**config.mk**
```make
export PLATFORM = asap7
export DESIGN_NAME = pilha_param
export DESIGN_NICKNAME = d
export VERILOG_FILES = /design/src/rtl/pilha_param.sv
export SDC_FILE = /design/constraint.sdc
export NUM_CORES = 1
export LEC_CHECK = 0
export BUFFER_PORTS_ARGS = -buffer_cell BUFx2_ASAP7_75t_R
export CAP_MARGIN = 25
export CORE_ASPECT_RATIO = 0.8
export CORE_MARGIN = 0.75
export CORE_UTILIZATION = 61
export CORNER = BC
export DETAILED_ROUTE_END_ITERATION = 10
export PLACE_DENSITY = 0.82
export SLEW_MARGIN = 30
export SYNTH_ARGS = -nofsm -noshare
export SYNTH_HDL_FRONTEND = slang
export SYNTH_SLANG_ARGS = --single-unit
```
**constraint.sdc**
```tcl
# times in ps, capacitances in fF
create_clock -name clk -period 300 [get_ports clk]
set_input_delay 60 -clock clk [delete_from_list [all_inputs] [get_ports clk]]
set_output_delay 60 -clock clk [all_outputs]
set_load 10 [all_outputs]
```
**src/rtl/pilha_param.sv**
```systemverilog
// rtl/pilha_param.sv - parametrised LIFO operand stack (UC/ULA push source, registered pop, replace-top)
// Optional build macro: PILHA_ERRO_STICKY_EN (sticky overflow/underflow flags cleared by clr_erro)
module pilha_param #(
  parameter int DATA_W = 16,
  parameter int DEPTH  = 16,
  parameter int ULA_W  = 32,
  localparam int CNT_W = $clog2(DEPTH) + 1
) (
  input  logic              clk,
  input  logic              rst,
  input  logic              push,
  input  logic              pop,
  input  logic              sel_ula,
  input  logic [DATA_W-1:0] din_uc,
  input  logic [ULA_W-1:0]  din_ula,
  input  logic              clr_erro,
  output logic [DATA_W-1:0] dout,
  output logic [DATA_W-1:0] top,
  output logic [CNT_W-1:0]  tos,
  output logic              full,
  output logic              empty,
  output logic              overflow,
  output logic              underflow
);

  localparam int AW = $clog2(DEPTH);

  logic [DATA_W-1:0] mem [DEPTH];
  logic [CNT_W-1:0]  tos_q;
  logic [CNT_W-1:0]  tos_m1;
  logic [CNT_W-1:0]  tos_nxt;
  logic [AW-1:0]     top_idx;
  logic [AW-1:0]     push_idx;
  logic [AW-1:0]     wr_idx;
  logic [DATA_W-1:0] wd;
  logic              wr_en;
  logic              dout_ld;
  logic              ovf_evt;
  logic              unf_evt;

  assign tos      = tos_q;
  assign full     = (tos_q == CNT_W'(DEPTH));
  assign empty    = (tos_q == '0);
  assign tos_m1   = tos_q - CNT_W'(1);
  assign top_idx  = tos_m1[AW-1:0];
  assign push_idx = tos_q[AW-1:0];
  assign wd       = sel_ula ? din_ula[DATA_W-1:0] : din_uc;
  assign top      = empty ? '0 : mem[top_idx];

  // Upper ALU bits are intentionally dropped on push.
  if (ULA_W > DATA_W) begin : g_ula_hi
    logic unused_ula_hi;
    assign unused_ula_hi = ^din_ula[ULA_W-1:DATA_W];
  end

  // Decode the {push,pop} request into write, pointer and error actions.
  always_comb begin
    wr_en   = 1'b0;
    wr_idx  = push_idx;
    tos_nxt = tos_q;
    dout_ld = 1'b0;
    ovf_evt = 1'b0;
    unf_evt = 1'b0;
    case ({push, pop})
      2'b10: begin
        if (!full) begin
          wr_en   = 1'b1;
          tos_nxt = tos_q + CNT_W'(1);
        end else begin
          ovf_evt = 1'b1;
        end
      end
      2'b01: begin
        if (!empty) begin
          dout_ld = 1'b1;
          tos_nxt = tos_m1;
        end else begin
          unf_evt = 1'b1;
        end
      end
      2'b11: begin
        if (!empty) begin
          // Replace-top: old top goes out, new word overwrites it.
          dout_ld = 1'b1;
          wr_en   = 1'b1;
          wr_idx  = top_idx;
        end else begin
          // Empty stack: behaves as a plain push.
          wr_en   = 1'b1;
          tos_nxt = tos_q + CNT_W'(1);
        end
      end
      default: ;
    endcase
  end

  // Storage array; writes are suppressed while reset is held so an aborted request leaves no trace.
  always_ff @(posedge clk) begin
    if (rst && wr_en) begin
      mem[wr_idx] <= wd;
    end
  end

  // Occupancy and registered pop output.
  always_ff @(posedge clk or negedge rst) begin
    if (!rst) begin
      tos_q <= '0;
      dout  <= '0;
    end else begin
      tos_q <= tos_nxt;
      if (dout_ld) begin
        dout <= mem[top_idx];
      end
    end
  end

`ifdef PILHA_ERRO_STICKY_EN
  // Sticky error flags: an event sets, clr_erro clears, set wins over clear.
  always_ff @(posedge clk or negedge rst) begin
    if (!rst) begin
      overflow  <= 1'b0;
      underflow <= 1'b0;
    end else begin
      overflow  <= ovf_evt | (overflow & ~clr_erro);
      underflow <= unf_evt | (underflow & ~clr_erro);
    end
  end
`else
  logic unused_clr_erro;
  assign unused_clr_erro = clr_erro;

  // Pulse error flags: high for the one cycle after the refused request.
  always_ff @(posedge clk or negedge rst) begin
    if (!rst) begin
      overflow  <= 1'b0;
      underflow <= 1'b0;
    end else begin
      overflow  <= ovf_evt;
      underflow <= unf_evt;
    end
  end
`endif

endmodule
```
==> metrics.csv <==
metric;value;unit
Final setup viols;90;
cell row count;60;
CP Capture Type;primary output;
Die X;21.9;um
CTS tree;done;
global-route M3 utilization;31.0;%
initial cell density of the core;61.5;%
DRT antenna net count;0;
DP HPWL;3.61;mm
commonest cells after routing, fill and taps aside;DFFHQNx1 (256), OA21x2 (203), OAI21x1 (133);
critical path startpoint category;flop;
worst vdd ir;27.2;mV
All-Layer GR Usage;15.5;%
num ports;95;
Worst Hold Class;primary input to flop;
DRT Wirelength;5.38;mm
Period minus WS final;383;ps
average vias per placed instance;8.81;
Max Slew Vio Count;0;
achievable frequency;2.61;GHz
Post-DP Area;214;um2
Core Box Area;330;um2
final instance area;234;um2
total power;0.0102;W
die footprint;390;um2
failing checks;negative setup slack;
Area Growth Syn to Fin;15.6;%
Worst Setup Slack, final;-83.1;ps
worst r2r src;tos[1];
MaxCap Viol Count;0;
GR peak layer;M2;
final net count;1714;
first-pass GRT wire length;7.68;mm
Post-synth ARST share;8.24;%
vias in the first global route;13500;
Fin. Hold Viols;0;
post-synth design cell area;203;um2
worst path required time;240;ps
unique cell type count in the Yosys netlist;45;
main flop type after synthesis;DFFHQNx1;
GRT overflow;0;
first drt pass iteration count;4;
DRC viols;0;
RSZ-0062 raised after global routing;yes;
Fill cells;1425;
PortBufs;77;
clock sinks;279;
vias;15900;
post-synthesis sequential area ratio;41.1;%
GP Congestion;0.607;
Synth warnings;1;
Root Buffer;BUFx4;
Worst R2R End;mem[9][10];
status;finished, violations left;
crit-path max FO;29;
Reg2Reg Depth;13;
PwrDens;43700;nW/um2
commonest non-fill, non-tap cell in the layout;DFFHQNx1;
Least-Margin Pin Slew;99.4;ps
CP Class;flop to primary output;
clock slew at reported path FFs;13;ps
WP data arrival;323;ps
Syn Inst Count;1485;
chip height;17.8;um
Final period util;128;%
largest net degree at the start of global routing;33;
Ant. Diodes;0;
GR Layer Usage M4;4.29;%
post-DR wirelength/cell;2.99;um
TritonCTS buffer count;30;
Max-slew headroom;68.9;%
DRT iter0 DRCs;406;
R2R Setup Slk;-5;ps
Synth Register Bits;279;
end point of the critical path;top[10];
CTS Buffer Depth;3;
GRT M2 Usage;38.3;%
Leak;150;nW
synthesized area per cell;0.137;um2
worst-skew pair later-pin latency;80;ps
Clock Skew;8.32;ps
share of cells above drive strength 1;40.3;%
Crit. Startpoint;tos[1];
H-tree levels;1;
[cells by family after synthesis]
| kind of cell | after synthesis | synth area share [%] |
|---|---|---|
| other cells | 1 | 0.0216 |
| xor+xnor | 10 | 0.791 |
| simple gates | 289 | 13.0 |
| flops | 279 | 41.1 |
| compound gates | 672 | 37.5 |
| buf+inv | 234 | 7.53 |
[registers in the layout (all words and copies together), names as in the netlist]
signal,count
overflow,1
mem,256
dout,16
tos,5
underflow,1
[critical path: stages (launching register included)]
cell and delay [ps]:
DFFASRHQNx1 48, BUFx3 21, INVx2 12, BUFx10 21
AO21x1 29, AO222x2 31, AOI211x1 20, OA21x2 23
BUFx6f 16
[cells in the mapped netlist, drive strengths merged (2+ instances only)]
| master | count | area, um2 |
|---|---|---|
| AO222 | 4 | 0.700 |
| OA222 | 7 | 1.22 |
| DFFASRHQN | 23 | 8.72 |
| INV | 95 | 4.23 |
| OA33 | 2 | 0.292 |
| XNOR2 | 10 | 1.60 |
| NAND3 | 2 | 0.452 |
| OAI21 | 133 | 15.5 |
| DFFHQN | 256 | 74.6 |
| AND5 | 3 | 0.700 |
| AO21 | 110 | 9.62 |
| NOR2 | 6 | 0.525 |
| OR2 | 12 | 1.05 |
| OA211 | 21 | 2.45 |
| OA22 | 2 | 0.292 |
| OR3 | 21 | 1.85 |
| AND4 | 7 | 0.714 |
| AOI22 | 11 | 1.60 |
| OA31 | 9 | 1.97 |
| OR4 | 18 | 1.84 |
| NAND2 | 44 | 3.91 |
| AO22 | 4 | 0.525 |
| AO221 | 10 | 1.46 |
| AO33 | 6 | 0.875 |
| AOI211 | 7 | 1.22 |
| AND2 | 67 | 5.86 |
| OAI22 | 21 | 3.06 |
| AO32 | 4 | 0.467 |
| AND3 | 109 | 9.54 |
| AOI21 | 115 | 13.4 |
| BUF | 139 | 11.0 |
| OA21 | 203 | 20.7 |
[cell type report]
class | count | area, um2 | area share (%)
inverter | 95 | 4.26 | 1.82
multi-input combinational | 973 | 106 | 45.4
tap | 120 | 3.50 | 1.49
sequential | 279 | 83.4 | 35.6
clock buffer | 52 | 7.57 | 3.23
clock inverter | 1 | 0.0437 | 0.0187
timing repair buffer | 258 | 28.3 | 12.1
tie | 23 | 1.01 | 0.429
[worst min path at each step]
| stage | startpoint | to | slack (ps) | depth (start not counted) |
|---|---|---|---|---|
| 2_1_floorplan | mem[13][15] | mem[13][15] | 34 | 1 |
| 5_1_grt | pop | underflow | 7 | 2 |
| 4_1_cts | rst | underflow | 7 | 3 |
| 6_report | pop | underflow | 10 | 2 |
| 3_3_place_gp | mem[4][1] | mem[4][1] | 35 | 1 |
| 3_5_place_dp | mem[4][7] | mem[4][7] | 35 | 1 |
[power breakdown]
group | leakage [nW] | internal, W | total, W | switching, W
combinational | 105 | 0.00286 | 0.00593 | 0.00307
sequential | 39.2 | 0.00266 | 0.00318 | 0.000516
clock | 6.34 | 0.000624 | 0.00112 | 0.000500
total | 150 | 0.00615 | 0.0102 | 0.00408
[per-stage QoR]
stage	setup TNS [ps]	utilization, %	std cells	setup WS [ps]	hold slack, ps
2_1_floorplan	0	-	1507	2.23	33.8
3_3_place_gp	-19.0	64.9	1686	-5.31	34.8
3_5_place_dp	-34.9	64.9	1686	-6.73	35.1
4_1_cts	-1097	68.9	1766	-70.5	7.17
5_1_grt	-2155	71.1	1801	-84.9	6.91
6_report	-1315	71.1	1801	-83.1	10.5
[routing by layer]
metal  wire [um]  up-vias
M1             -     5597
M2          1780     8542
M3          2580     1558
M4           878      172
M5           134        2
M6             0        0
M7             0        -
[repair_timing]
| action | in CTS | in global routing |
|---|---|---|
| hold buffers | 2 | 0 |
| endpoints found under the setup margin | 18 | 167 |
| hold endpoints to repair | 6 | 0 |
| gates cloned | 4 | 12 |
| gates resized for setup | 79 | 83 |
| setup buffers | 21 | 23 |
| pin swaps | 27 | 34 |
No activity file was read; power rests on OpenSTA's default activity.
